===== config.mk =====
export PLATFORM = ihp-sg13g2
export DESIGN_NAME = regfile_scan
export DESIGN_NICKNAME = d
export VERILOG_FILES = /design/src/rtl/regfile_scan.sv
export SDC_FILE = /design/constraint.sdc
export NUM_CORES = 1
export LEC_CHECK = 0
export BUFFER_PORTS_ARGS = -buffer_cell sg13g2_buf_2
export CAP_MARGIN = 20
export CORE_AREA = 25 25 201 204
export CTS_CLUSTER_DIAMETER = 120
export DETAILED_ROUTE_END_ITERATION = 10
export DIE_AREA = 0 0 226 229
export PLACE_DENSITY = 0.86
export SYNTH_ARGS = -nofsm -noshare
export SYNTH_HDL_FRONTEND = slang
export SYNTH_SLANG_ARGS = --single-unit

===== constraint.sdc =====
create_clock -name clk -period 1.6 [get_ports clk]
set_clock_uncertainty 0.05 [all_clocks]
set_input_delay 0.08 -clock clk [delete_from_list [all_inputs] [get_ports clk]]
set_output_delay 0.08 -clock clk [all_outputs]
set_load 0.02 [all_outputs]

===== src/rtl/regfile_scan.sv =====
// regfile_scan: parametrised register file for the multicycle RISC datapath.
// Two combinational read ports and one general write port. A dedicated PC
// write port is aliased to register NREGS-1. A valid/ready dump channel
// walks every register for a debug or display consumer.
// Optional feature macro: REGFILE_BYPASS_EN. When it is defined, both read
// ports forward same-cycle write data. dump_data is never forwarded.
module regfile_scan #(
  parameter int WIDTH = 16,
  parameter int NREGS = 8,
  localparam int AW   = $clog2(NREGS)
) (
  input  logic             clk,
  input  logic             reset,
  input  logic [AW-1:0]    rd_addr_a,
  output logic [WIDTH-1:0] rd_data_a,
  input  logic [AW-1:0]    rd_addr_b,
  output logic [WIDTH-1:0] rd_data_b,
  input  logic             wr_en,
  input  logic [AW-1:0]    wr_addr,
  input  logic [WIDTH-1:0] wr_data,
  input  logic             pc_wr_en,
  input  logic [WIDTH-1:0] pc_wr_data,
  input  logic             dump_req,
  input  logic             dump_ready,
  output logic             dump_valid,
  output logic [AW-1:0]    dump_idx,
  output logic [WIDTH-1:0] dump_data,
  output logic             dump_last,
  output logic             busy
);

  localparam logic [AW-1:0] LAST_IDX = AW'(NREGS - 1);

  typedef enum logic {
    IDLE = 1'b0,
    DUMP = 1'b1
  } dump_state_e;

  logic [WIDTH-1:0] regs_q [NREGS];
  logic [WIDTH-1:0] regs_d [NREGS];

  dump_state_e      state_q, state_d;
  logic [AW-1:0]    dump_idx_q, dump_idx_d;
  logic             dump_valid_q;
  logic             busy_q;

  // Next register contents. The general write is applied last, so it
  // overrides a PC write to the same register.
  always_comb begin
    // NOTE: combinational logic uses blocking '='. Each statement sees the
    // result of the previous one, and that ordering gives wr_en priority.
    regs_d = regs_q;
    if (pc_wr_en) regs_d[NREGS-1] = pc_wr_data;
    if (wr_en)    regs_d[wr_addr] = wr_data;
  end

  // Storage update. Reset clears every register.
  always_ff @(posedge clk) begin
    // NOTE: the storage array is cleared on reset, because software expects
    // every register to read as zero after reset. Sequential state uses
    // non-blocking '<='.
    if (reset) begin
      for (int i = 0; i < NREGS; i++) regs_q[i] <= '0;
    end else begin
      regs_q <= regs_d;
    end
  end

  // Read data for one port, with optional same-cycle forwarding.
  function automatic logic [WIDTH-1:0] read_port(
    input logic [AW-1:0]    addr,
    input logic             w_en,
    input logic [AW-1:0]    w_addr,
    input logic [WIDTH-1:0] w_data,
    input logic             p_en,
    input logic [WIDTH-1:0] p_data,
    input logic [WIDTH-1:0] stored
  );
`ifdef REGFILE_BYPASS_EN
    if (w_en && (w_addr == addr))     return w_data;
    else if (p_en && (addr == LAST_IDX)) return p_data;
    else                              return stored;
`else
    // Without forwarding, the pre-edge stored value is returned.
    logic unused;
    unused = w_en ^ p_en ^ (^w_addr) ^ (^w_data) ^ (^p_data) ^ (^addr);
    return stored;
`endif
  endfunction

  // Asynchronous read ports.
  always_comb begin
    rd_data_a = read_port(rd_addr_a, wr_en, wr_addr, wr_data,
                          pc_wr_en, pc_wr_data, regs_q[rd_addr_a]);
    rd_data_b = read_port(rd_addr_b, wr_en, wr_addr, wr_data,
                          pc_wr_en, pc_wr_data, regs_q[rd_addr_b]);
  end

  // Dump sequencer next state. The index advances only on a handshake,
  // and it returns to 0 only through IDLE.
  always_comb begin
    state_d    = state_q;
    dump_idx_d = dump_idx_q;
    unique case (state_q)
      IDLE: begin
        dump_idx_d = '0;
        if (dump_req) state_d = DUMP;
      end
      DUMP: begin
        if (dump_ready) begin
          if (dump_idx_q == LAST_IDX) begin
            state_d    = IDLE;
            dump_idx_d = '0;
          end else begin
            dump_idx_d = dump_idx_q + 1'b1;
          end
        end
      end
      default: begin
        state_d    = IDLE;
        dump_idx_d = '0;
      end
    endcase
  end

  // Dump sequencer state and registered status outputs.
  always_ff @(posedge clk) begin
    if (reset) begin
      state_q      <= IDLE;
      dump_idx_q   <= '0;
      dump_valid_q <= 1'b0;
      busy_q       <= 1'b0;
    end else begin
      state_q      <= state_d;
      dump_idx_q   <= dump_idx_d;
      dump_valid_q <= (state_d == DUMP);
      busy_q       <= (state_d == DUMP);
    end
  end

  // dump_data shows the live register contents, not a snapshot.
  assign dump_valid = dump_valid_q;
  assign busy       = busy_q;
  assign dump_idx   = dump_idx_q;
  assign dump_data  = regs_q[dump_idx_q];
  assign dump_last  = dump_valid_q && (dump_idx_q == LAST_IDX);

endmodule

Word level (Yosys, flattened, before mapping)
Cells that the tools add are included.
{"block": "totals", "elab_cells": 46, "inputBits": 47, "regBits": 132, "out_inout_bits": 54}
{"block": "op_classes", "bitwise_logic": 5, "n_eq_ne": 2, "n_reduce_logical": 2, "n_mux": 21, "addsub": 1, "n_lt_le_gt_ge": 5}
{"operator": "$bmux W16 S3", "n": 3}
{"operator": "$mux W16", "n": 9}
{"operator": "$bwmux W128", "n": 1}
{"operator": "$demux W16 S3", "n": 1}
{"operator": "$ge A4 B4 Y1 const B", "n": 4}
{"operator": "$not A3 Y4", "n": 4}
{"operator": "$mux W3", "n": 2}
{"operator": "$pmux W3 S2", "n": 1}
{"operator": "$lt A4 B1 Y1 const B", "n": 1}
{"operator": "$add A3 B1 Y3 const B", "n": 1}
{"operator": "$eq A3 B3 Y1 const B", "n": 1}
{"operator": "$mux W1", "n": 3}
{"operator": "$logic_and A1 B1 Y1", "n": 2}
{"operator": "$ne A2 B2 Y1 const B", "n": 1}
{"operator": "$pmux W1 S2", "n": 1}
{"operator": "$not A1 Y1", "n": 1}

Depth between registers and ports, before layout
Gate-level depths: netlist of run 1.
{"block": "logic_depth", "ltp_word": 7, "ltp_mapped": 6, "depth_no_buf": 3}

Worst setup path after synthesis of run 1
No wires, ideal clock.
{"block": "synth_path", "path_kind": "register to output", "start": "register dump_idx_q[2] (netlist: dump_idx[2])", "end": "output dump_data[0]", "setup_slack_ns": 0.607, "arrival_time_ns": 0.863, "required_ns": 1.470, "stages_incl_launch_ff": 5, "n_path_buf": 2, "cell_sequence": "dfrbpq_1 buf_8 buf_8 mux4_1 mux2_1"}
{"block": "synth_between", "elab_chain_cells": 4}
{"item": "from (decl)", "line": "43", "text": "logic [AW-1:0] dump_idx_q, dump_idx_d;"}
{"item": "from (signal assigned)", "line": "135", "text": "dump_idx_q <= dump_idx_d;"}
{"item": "$not A3 Y4 (not written as such)", "line": "145", "text": "assign dump_data = regs_q[dump_idx_q];"}
{"item": "$bmux W16 S3", "line": "145"}
{"item": "$mux W16 (not written as such) (2 in a row)", "line": "145"}
{"item": "to (decl)", "line": "27", "text": "output logic [WIDTH-1:0] dump_data,"}
No other way between the ends. The select of a mux whose other input is x is not followed.

Worst setup path after layout of run 1
{"block": "layout_path", "start": "input wr_addr[1]", "end": "register regs_q[9] (netlist bit)"}
{"block": "layout_between", "elab_chain_cells": 7, "elab_cells_between_ends": 8, "cone_classes": "order compare: 2; mux: 4; bitwise: 1; reduce/logical: 1"}
{"item": "from (decl)", "line": "19", "text": "input logic [AW-1:0] wr_addr,"}
{"item": "$not A3 Y4 (not written as such) *", "line": "54", "text": "if (wr_en) regs_d[wr_addr] = wr_data;"}
{"item": "$ge A4 B4 Y1 (not written as such) / $lt A4 B1 Y1 (equally long branches)", "line": "54"}
{"item": "$logic_and A1 B1 Y1 (not written as such)", "line": "54"}
{"item": "$mux W16 (not written as such)", "line": "54"}
{"item": "$demux W16 S3 *", "line": "54"}
{"item": "$bwmux W128 *", "line": "54"}
{"item": "$mux W16 *", "line": "54"}
{"item": "to (signal assigned)", "line": "65", "text": "regs_q <= regs_d;"}
{"item": "to (decl)", "line": "39", "text": "logic [WIDTH-1:0] regs_q [NREGS];"}
Every way passes the cells marked *; elsewhere a longest branch is shown, timed or not.
A chain may end at the register's enable or synchronous reset.

==> results of run 1 <==
-- timing repair --
action                                  CTS  global route
hold endpoints to repair                132             0
pin swaps                                 0             1
endpoints found under the setup margin   13             4
resized for setup                         3             0
setup buffers                             0             3
hold buffers                             48             0
-- worst max-delay path: cells and delay by family --
kind	cells	cell delay, ps
buffers and inverters	4	1100
AND/OR/NAND/NOR	3	580
-- cells by family after synthesis --
| kind of cell | count (synthesis) |
|---|---|
| flops | 132 |
| mux | 145 |
| other cells | 1 |
| compound gates | 240 |
| xor+xnor | 3 |
| buf+inv | 124 |
| simple gates | 182 |
-- where the power goes --
part / internal (W) / switching, W
logic: 0.000463 / 0.000486
registers: 0.00458 / 0.0000694
clock network: 0.00297 / 0.00127
-- flip-flops by register name, summed over array words and instances (netlist names) --
name,cells
regs_q,128
state_q,1
dump_idx,3
-- final timing paths --
kind,from,depth (start not counted),to
max,wr_addr[1],7,regs_q[9]
min,wr_en,4,regs_q[97]
max reg2reg,dump_idx[1],6,state_q
min reg2reg,regs_q[108],2,regs_q[108]
-- cell type report --
type,instances,area share [%]
Tie cell,132,4.72
Multi-Input combinational cell,570,41.8
Sequential cell,132,31.9
Clock inverter,4,0.107
Timing Repair Buffer,292,14.1
Clock buffer,49,7.41
-- layer usage --
layer | GRT usage (%) | up-vias
Metal1 | - | 3939
Metal2 | 28.4 | 4011
Metal3 | 15.8 | 477
Metal4 | 0.728 | 7
Metal5 | 0 | -
-- cells in the final DEF (no fill, tap or decap), drive strengths merged --
cell         count
a221oi          16
nand2            3
dlygate4sd3     48
a21oi          112
inv              4
and2             2
mux2            49
tiehi          132
nand2b           4
nor2            20
or2              1
buf            293
nor2b           20
o21ai          112
and4             1
nand3          113
mux4            96
xor2             2
xnor2            1
nor3            16
dfrbpq         132
nand4            2
-- through the flow --
step / total power, W / instances / utilization, % / setup slack [ps]
after floorplan: 0.00541 / 958 / - / 607
final: 0.00984 / 1179 / 66.7 / 39.3
after global routing: 0.0101 / 1179 / 66.7 / 1.09
after detailed placement: 0.00552 / 1075 / 59.0 / 310
after CTS: 0.00981 / 1176 / 66.6 / 19.6
after global placement: 0.00550 / 1075 / 59.0 / 367
==> impl_results.md, run 1 <==
- Die area: 0.0518 sq mm
- Lkg Pwr: approximately 800 nW
- WL Metal4: 3.12 mm
- Post-synthesis sequential area ratio: between 30% and 40%
- Gr ovfl total: 0
- Commonest cells in the netlist: 132 x dfrbpq_1, 113 x nand3_1, 112 x a21oi_1, 112 x o21ai_1, 96 x mux4_1
- Critical path's most frequent cell: dlygate4sd3_1
- Dpl cell area: 0.0180 sq mm
- Post-route cell area: a little over 0.02 sq mm
- Area of the multi-input gates: 0.00850 sq mm
- Failing checks: fanout limit
- Synthesized area per cell: between 20 and 25 sq um
- CTS max path bufs: 3
- Max layer used: Metal5
- Final net count: 1224
- Worst setup EP type: flop
- Vias per cell: roughly 7
- Largest cells by area after synthesis: dfrbpq_1 37%, mux4_1 21%, buf_8 8.5%
- Largest family of logic cells by synthesized area: multiplexers
- Die Ht: 229 um
- Critical-path top delay cell: nand4_1
- Final min period: 1560 ps
- Period utilisation layout: 97.5%
- Remaining design rule violation count: 0
- Worst-Skew Late Latency: approximately 370 ps
- Critical path, cell by cell: dlygate4sd3_1 -> buf_2 -> nand4_1 -> buf_1 -> nor2_1 -> nor3_1 -> dlygate4sd3_1
- Die X: 226 um
- Worst slew pin tran: 482 ps
- Flop-to-flop setup slack: 150 ps
- Netlist Area Pre-Place: about 0.017 sq mm
- Metal2 wire length: approximately 22 mm
- Fill cells: 1379
- Worst Path Arrival: between 1500 and 2000 ps
- Row count: 46
- Initial Util: 56.7%
- Worst setup SP type: input pin
- Mux share of post-synthesis cell area: between 20% and 30%
- Number of port buffers: 100
- Clock sink count: 132
- First-pass GRT wire length: between 60 and 70 mm
- Crit-path max cell delay: 410 ps
- Final HPWL DP: 31.7 mm
- Crit path max fanout: 8
- Kind of critical path: input pin to flop
- Setup TNS: 0 ps
- Layout overhead on the synthesized area: 17.5%
- Largest net degree at the start of global routing: 17
- Final WL: 42.6 mm
- Worst IR Drop VDD: 0.00760 V
- Post-synth top area cell: dfrbpq_1
- Netlist cell types: 27
- Io pins: about 100
- Vias in the first global route: ~8300
- Iter 0 DRT Violations: 696
- Total global-route track usage: a little over a tenth
- Routed WL per cell: 36.2 um
- # diodes: 0
- Gpl congestion: 0.593
- DR pass1 iterations: 4
- RSZ-0062 raised after global routing: false
- Slew Limit Headroom: 80.8%
- # H-tree levels: 5
- Metal3 wire length: between 15 and 20 mm
- Cells after Synth: approximately 830
- Register Area: 0.00647 sq mm
- Top FF cell, synth: dfrbpq_1
- WHS: just under 80 ps
- Initial antenna violation count: 0
- CTS Buf Count: ~50
- Max-fanout violation count: 1
- Flops & latches, synth: about 130
- CTS tree: done
- Count leader, synth: dfrbpq_1
- Post-synthesis simple-gate area fraction: a little under a tenth
- Count of pins over their slew limit: 0
- Count of warnings emitted by yosys: 1
- Fraction of layout instances using a drive strength above 1: between 10% and 20%
- Outcome: complete, but fails checks
- Tap Cells: 0
- Maxcap violations: 0
- Final Hold Vio Count: 0
- Worst-path clk slew: 20 ps
- Via count: 8434
- Worst Hold Class: input pin to flop
- Core area: approximately 0.03 sq mm
- Endpoints failing setup: 0
- FMAX: 0.641 GHz
- CP required: 1800 ps
- Detail Route Antenna Nets: 0
- Share of the synthesized area in the top cell type: 37.4%
- Pwr dens: 484 mW/mm^2
- Xor/xnor share of the synthesized area: 0.252%
- Clk root buf: buf_8
- Complex-gate fraction of the synthesized area: 13.1%
Note: power is estimated with default switching activity, not from simulation.
==> inputs of run 2 (changes only) <==
CORE_AREA = 18 18 194 197   (was 25 25 201 204)
DIE_AREA = 0 0 212 215   (was 0 0 226 229)
RECOVER_POWER = 100   (was not set)
==> impl_results.md, run 2 (synthesized netlist as in run 1, its figures left out) <==
- Fraction of layout instances using a drive strength above 1: 9.92% (was 15.8%)
- Final min period: 1530 ps (was 1560 ps)
- RSZ-0062 raised after global routing: false (unchanged)
- Crit path max fanout: 7 (was 8)
- First-pass GRT wire length: 62.5 mm (was 63.7 mm)
- Worst setup SP type: flop (was input pin)
- Number of port buffers: 100 (unchanged)
- Io pins: 101 (unchanged)
- Max-fanout violation count: 1 (unchanged)
- FMAX: 0.654 GHz (was 0.641 GHz)
- Layout overhead on the synthesized area: 16.9% (was 17.5%)
- Hold path start: wr_addr[1] (was wr_en)
- Hold Path Cell Cnt: 4 (unchanged)
- Count of pins over their slew limit: 0 (unchanged)
- Area of the multi-input gates: 0.00848 sq mm (was 0.00850 sq mm)
- Fill cells: 1464 (was 1379)
- Sw Share: 18.6% (about the same)
- Worst slew pin tran: 535 ps (was 482 ps)
- CTS tree: done (unchanged)
- Flop pwr share: 47.3% (about the same)
- Clk root buf: buf_8 (unchanged)
- Most frequent cells in the layout: 189 x buf_1, 132 x tiehi, 130 x dfrbpq_1 (was 132 x tiehi, 130 x dfrbpq_1, 120 x buf_2)
- CTS Buf Count: 49 (unchanged)
- Kind of critical path: flop to output pin (was input pin to flop)
- Final WL: 42.6 mm (about the same)
- Flop-to-flop setup slack: 110 ps (was 150 ps)
- Metal2 wire length: 21.8 mm (about the same)
- Remaining design rule violation count: 0 (unchanged)
- Clock network fraction of total power: 43.2% (was 43.1%)
- Worst-Skew Late Latency: 360 ps (was 370 ps)
- Worst r2r src: regs_q[4] (was dump_idx[1])
- Final HPWL DP: 31.1 mm (was 31.7 mm)
- Final worst setup slack: 70.3 ps (was 39.3 ps)
- Max reg flops: 128 (unchanged)
- Total global-route track usage: 12.1% (was 10.8%)
- Most common cell after layout, fill and taps aside: buf_1 (was tiehi)
- Pwr dens: 486 mW/mm^2 (was 484 mW/mm^2)
- Register Area: 0.00647 sq mm (unchanged)
- # diodes: 0 (unchanged)
- CTS max path bufs: 3 (unchanged)
- DR pass1 iterations: 5 (was 4)
- Lkg Pwr: 827 nW (was 784 nW)
- Gpl congestion: 0.575 (was 0.593)
- Final cell count without fillers: 1189 (was 1179)
- Gr ovfl total: 0 (unchanged)
- Pre-CTS setup slack: 310 ps (about the same)
- Worst setup EP type: output pin (was flop)
- Period utilisation layout: 95.6% (was 97.5%)
- Row count: 47 (was 46)
- Worst Path Arrival: 1400 ps (was 1760 ps)
- Die area: 0.0456 sq mm (was 0.0518 sq mm)
- Psw: 0.00183 W (about the same)
- Outcome: complete, but fails checks (unchanged)
- Initial antenna violation count: 0 (unchanged)
- Reg-to-reg critical path endpoint: regs_q[4] (was state_q)
- Metal3 wire length: 16.8 mm (was 17.6 mm)
- Largest Register: regs_q (unchanged)
- Maxcap violations: 0 (unchanged)
- Vias in the first global route: 8153 (was 8293)
- Via count: 8604 (was 8434)
- Tap Cells: 0 (unchanged)
- Final Hold Vio Count: 0 (unchanged)
- Vias per cell: 7.24 (was 7.15)
- Hold Crit Endpoint: regs_q[19] (was regs_q[97])
- Internal power: 0.00799 W (was 0.00801 W)
- Detail Route Antenna Nets: 0 (unchanged)
- # H-tree levels: 5 (unchanged)
- Worst Hold Class: input pin to flop (unchanged)
- Initial Util: 55.4% (was 56.7%)
- Die Ht: 215 um (was 229 um)
- Core area: 0.0312 sq mm (was 0.0305 sq mm)
- Worst Reg-to-Reg Cells: 5 (was 6)
- Worst-path clk slew: 20 ps (about the same)
- CP required: 1470 ps (was 1800 ps)
- Worst IR Drop VDD: 0.0111 V (was 0.00760 V)
- Routed WL per cell: 35.8 um (was 36.2 um)
- Endpoints failing setup: 0 (unchanged)
- DP Cell Count: 1087 (was 1075)
- Die X: 212 um (was 226 um)
- Failing checks: fanout limit (unchanged)
- Slew Limit Headroom: 78.7% (was 80.8%)
- WL Metal4: 3.76 mm (was 3.12 mm)
- Iter 0 DRT Violations: 828 (was 696)
- Final net count: 1234 (was 1224)
- Largest net degree at the start of global routing: 17 (unchanged)
- Clock sink count: 132 (unchanged)
- Combinational Power Share: 9.5% (was 9.7%)
-- run 2: worst max-delay path, stage by stage (launching register included) --
cell,delay (ps)
dfrbpq_2,270
buf_2,220
mux4_1,290
mux2_1,150
buf_2,110
-- run 2: how the worst max path moves through the flow --
stage / cells after the start / to / start / slack, ps
2_1_floorplan: 4 / dump_data[0] / dump_idx[2] / 610
3_3_place_gp: 6 / regs_q[44] / wr_addr[2] / 380
3_5_place_dp: 4 / dump_data[1] / dump_idx[2] / 310
4_1_cts: 4 / dump_data[8] / dump_idx[2] / -20
5_1_grt: 5 / dump_data[1] / dump_idx[1] / 4
6_report: 4 / dump_data[7] / dump_idx[2] / 70
-- run 2: power groups by stage --
stage / clock network [W] / registers, W / logic (W)
finish: 0.00424 / 0.00465 / 0.000932
global route: 0.00442 / 0.00466 / 0.000984
CTS: 0.00423 / 0.00465 / 0.000923
detailed placement: 0 / 0.00468 / 0.000835
global placement: 0 / 0.00468 / 0.000818
floorplan: 0 / 0.00465 / 0.000760
-- run 2: through the flow --
stage	TNS (ps)	total power, W	hold slack [ps]	util [%]	cell area [sq um]
after floorplan	0	0.00541	144	-	18200
final	0	0.00983	48.0	64.7	20200
after global placement	0	0.00549	240	57.6	18000
after detailed placement	0	0.00552	246	57.6	18000
after CTS	-31.8	0.00980	9.53	65.1	20300
after global routing	0	0.0101	29.4	64.7	20200
-- run 2: cell type report --
type / instances / share of cell area, %
Sequential cell: 132 / 32.0
Tie cell: 132 / 4.74
Clock inverter: 4 / 0.108
Timing Repair Buffer: 302 / 13.7
Clock buffer: 49 / 7.44
Multi-Input combinational cell: 570 / 42.0
-- run 2: metal layers --
layer	track usage (%)	vias to the layer above	share of wire (%)
Metal3	16.8	558	39
Metal1	-	3960	-
Metal2	32.9	4068	51
Metal4	0.751	18	8.8
Metal5	0	-	0.36
-- run 2: repair_timing --
action                                 4_1_cts  5_1_grt
pin swaps                                    0        0
resized for setup                            6        3
endpoints found under the hold margin      132        0
setup endpoints to repair                   13       12
setup buffers                                0        0
hold buffers                                49        0
==> inputs of run 3 (changes only) <==
PLACE_DENSITY = not set   (was 0.86)
PLACE_DENSITY_LB_ADDON = 0.3   (was not set)
==> impl_results.md, run 3 (synthesized netlist as in run 1, its figures left out) <==
- Most common cell after layout, fill and taps aside: buf_1 (unchanged)
- Most frequent cells in the layout: 174 x buf_1, 132 x tiehi, 131 x dfrbpq_1 (was 189 x buf_1, 132 x tiehi, 130 x dfrbpq_1)
- Worst IR Drop VDD: 0.00658 V (was 0.0111 V)
- Largest net degree at the start of global routing: 17 (unchanged)
- Number of port buffers: 100 (unchanged)
- Worst slew pin tran: 501 ps (was 535 ps)
- Pre-CTS setup slack: 368 ps (was 310 ps)
- Kind of critical path: input pin to output pin (was flop to output pin)
- Worst-path clk slew: 20 ps (about the same)
- Metal3 wire length: 17.0 mm (was 16.8 mm)
- RSZ-0062 raised after global routing: false (unchanged)
- CP required: 1470 ps (about the same)
- Final HPWL DP: 30.9 mm (was 31.1 mm)
- CTS tree: done (unchanged)
- DR pass1 iterations: 5 (unchanged)
- Worst Path Arrival: 1390 ps (was 1400 ps)
- Slew Limit Headroom: 80.0% (was 78.7%)
- Outcome: complete, but fails checks (unchanged)
- Flop-to-flop setup slack: 450 ps (was 110 ps)
- Clock sink count: 132 (unchanged)
- Register Area: 0.00647 sq mm (about the same)
- Final core occ: 64.5% (was 64.7%)
- Hold Crit Endpoint: regs_q[41] (was regs_q[19])
- Area of the multi-input gates: 0.00848 sq mm (about the same)
- Final Hold Vio Count: 0 (unchanged)
- Crit path max fanout: 8 (was 7)
- Count of pins over their slew limit: 0 (unchanged)
- Hold path start: wr_addr[0] (was wr_addr[1])
- Routed WL per cell: 34.4 um (was 35.8 um)
- Vias per cell: 6.84 (was 7.24)
- Die Ht: 215 um (unchanged)
- Endpoints failing setup: 0 (unchanged)
- Final worst setup slack: 82.0 ps (was 70.3 ps)
- Hold Path Cell Cnt: 4 (unchanged)
- Detail Route Antenna Nets: 0 (unchanged)
- Worst Reg-to-Reg Cells: 5 (unchanged)
- Worst-Skew Late Latency: 370 ps (was 360 ps)
- Worst setup EP type: output pin (unchanged)
- Pwr dens: 487 mW/mm^2 (was 486 mW/mm^2)
- Clk root buf: buf_8 (unchanged)
- Gr ovfl total: 0 (unchanged)
- Setup Fix Bufs, Post-CTS: 0 (unchanged)
- # H-tree levels: 5 (unchanged)
- Setup TNS: 0 ps (unchanged)
- Worst Hold Class: input pin to flop (unchanged)
- Failing checks: fanout limit (unchanged)
- Period utilisation layout: 94.9% (was 95.6%)
- Die X: 212 um (unchanged)
- Tap Cells: 0 (unchanged)
- Remaining design rule violation count: 0 (unchanged)
- Iter 0 DRT Violations: 517 (was 828)
- Fill cells: 1556 (was 1464)
- Fraction of layout instances using a drive strength above 1: 10.8% (was 9.92%)
- Final net count: 1224 (was 1234)
- Row count: 47 (unchanged)
- Max reg flops: 128 (unchanged)
- Worst setup SP type: input pin (was flop)
- Final WL: 40.5 mm (was 42.6 mm)
- Maxcap violations: 0 (unchanged)
- Total global-route track usage: 11.8% (was 12.1%)
- Reg-to-reg critical path endpoint: state_q (was regs_q[4])
- Max-fanout violation count: 1 (unchanged)
- Initial Util: 55.4% (unchanged)
- Worst r2r src: dump_idx[2] (was regs_q[4])
- Via count: 8062 (was 8604)
- First-pass GRT wire length: 60.7 mm (was 62.5 mm)
- Final min period: 1520 ps (was 1530 ps)
- Layout overhead on the synthesized area: 16.5% (was 16.9%)
- Io pins: 101 (unchanged)
- Largest Register: regs_q (unchanged)
- FMAX: 0.659 GHz (was 0.654 GHz)
- Core area: 0.0312 sq mm (unchanged)
- Lkg Pwr: 815 nW (was 827 nW)
- Die area: 0.0456 sq mm (unchanged)
- # diodes: 0 (unchanged)
- CTS max path bufs: 3 (unchanged)
- Vias in the first global route: 8051 (was 8153)
- Gpl congestion: 0.552 (was 0.575)
- Metal2 wire length: 21.3 mm (was 21.8 mm)
- Dpl cell area: 0.0180 sq mm (about the same)
- Post-route cell area: 0.0201 sq mm (was 0.0202 sq mm)
- CTS Buf Count: 49 (unchanged)
- Initial antenna violation count: 0 (unchanged)
- WL Metal4: 2.21 mm (was 3.76 mm)
## run 3: cell types whose count changed in the layout (fill, tap and decap cells not counted), sizes merged
cell         previous run  this run
dlygate4sd3            49        43
buf                   302       298
## run 3: through the flow
stage	std cells	power (W)	hold WS, ps
2_1_floorplan	958	0.00541	144
3_3_place_gp	1083	0.00552	247
3_5_place_dp	1083	0.00553	248
4_1_cts	1179	0.00980	4.68
5_1_grt	1179	0.0100	52.0
6_report	1179	0.00981	58.2
## run 3: repair_timing
item                                    in CTS  in global routing
endpoints found under the setup margin      12                  0
hold buffers                                43                  0
hold endpoints to repair                   132                  0
gates resized for setup                      3                  0
## run 3: worst max-delay path by stage
stage,startpoint,endpoint,cells after the start
final,rd_addr_a[2],rd_data_a[14],5
after CTS,dump_idx[1],dump_data[14],5
after global routing,dump_idx[1],dump_data[14],5
after floorplan,dump_idx[2],dump_data[0],4
after global placement,wr_addr[1],regs_q[73],6
after detailed placement,wr_addr[2],regs_q[48],6
## run 3: critical path, cell delays in order
cell and delay [ps]:
buf_1 260, buf_1 430, mux4_1 340, mux2_1 140
buf_1 130
## run 3: metal layers
layer   track usage [%]  part of all wire (%)  up-vias
Metal5          0.00765                 0.054        -
Metal2             30.8                    53     3800
Metal4            0.534                   5.5        2
Metal3             17.4                    42      321
Metal1                -                     -     3939
## run 3: area by class of cell
cell class	instances	area share [%]
Clock buffer	49	7.47
Clock inverter	4	0.108
Multi-Input combinational cell	570	42.1
Sequential cell	132	32.1
Tie cell	132	4.76
Timing Repair Buffer	292	13.4
## run 3: where the power goes
group | switching, W | internal (W)
Sequential | 0.0000661 | 0.00458
Combinational | 0.000472 | 0.000448
Clock | 0.00128 | 0.00297
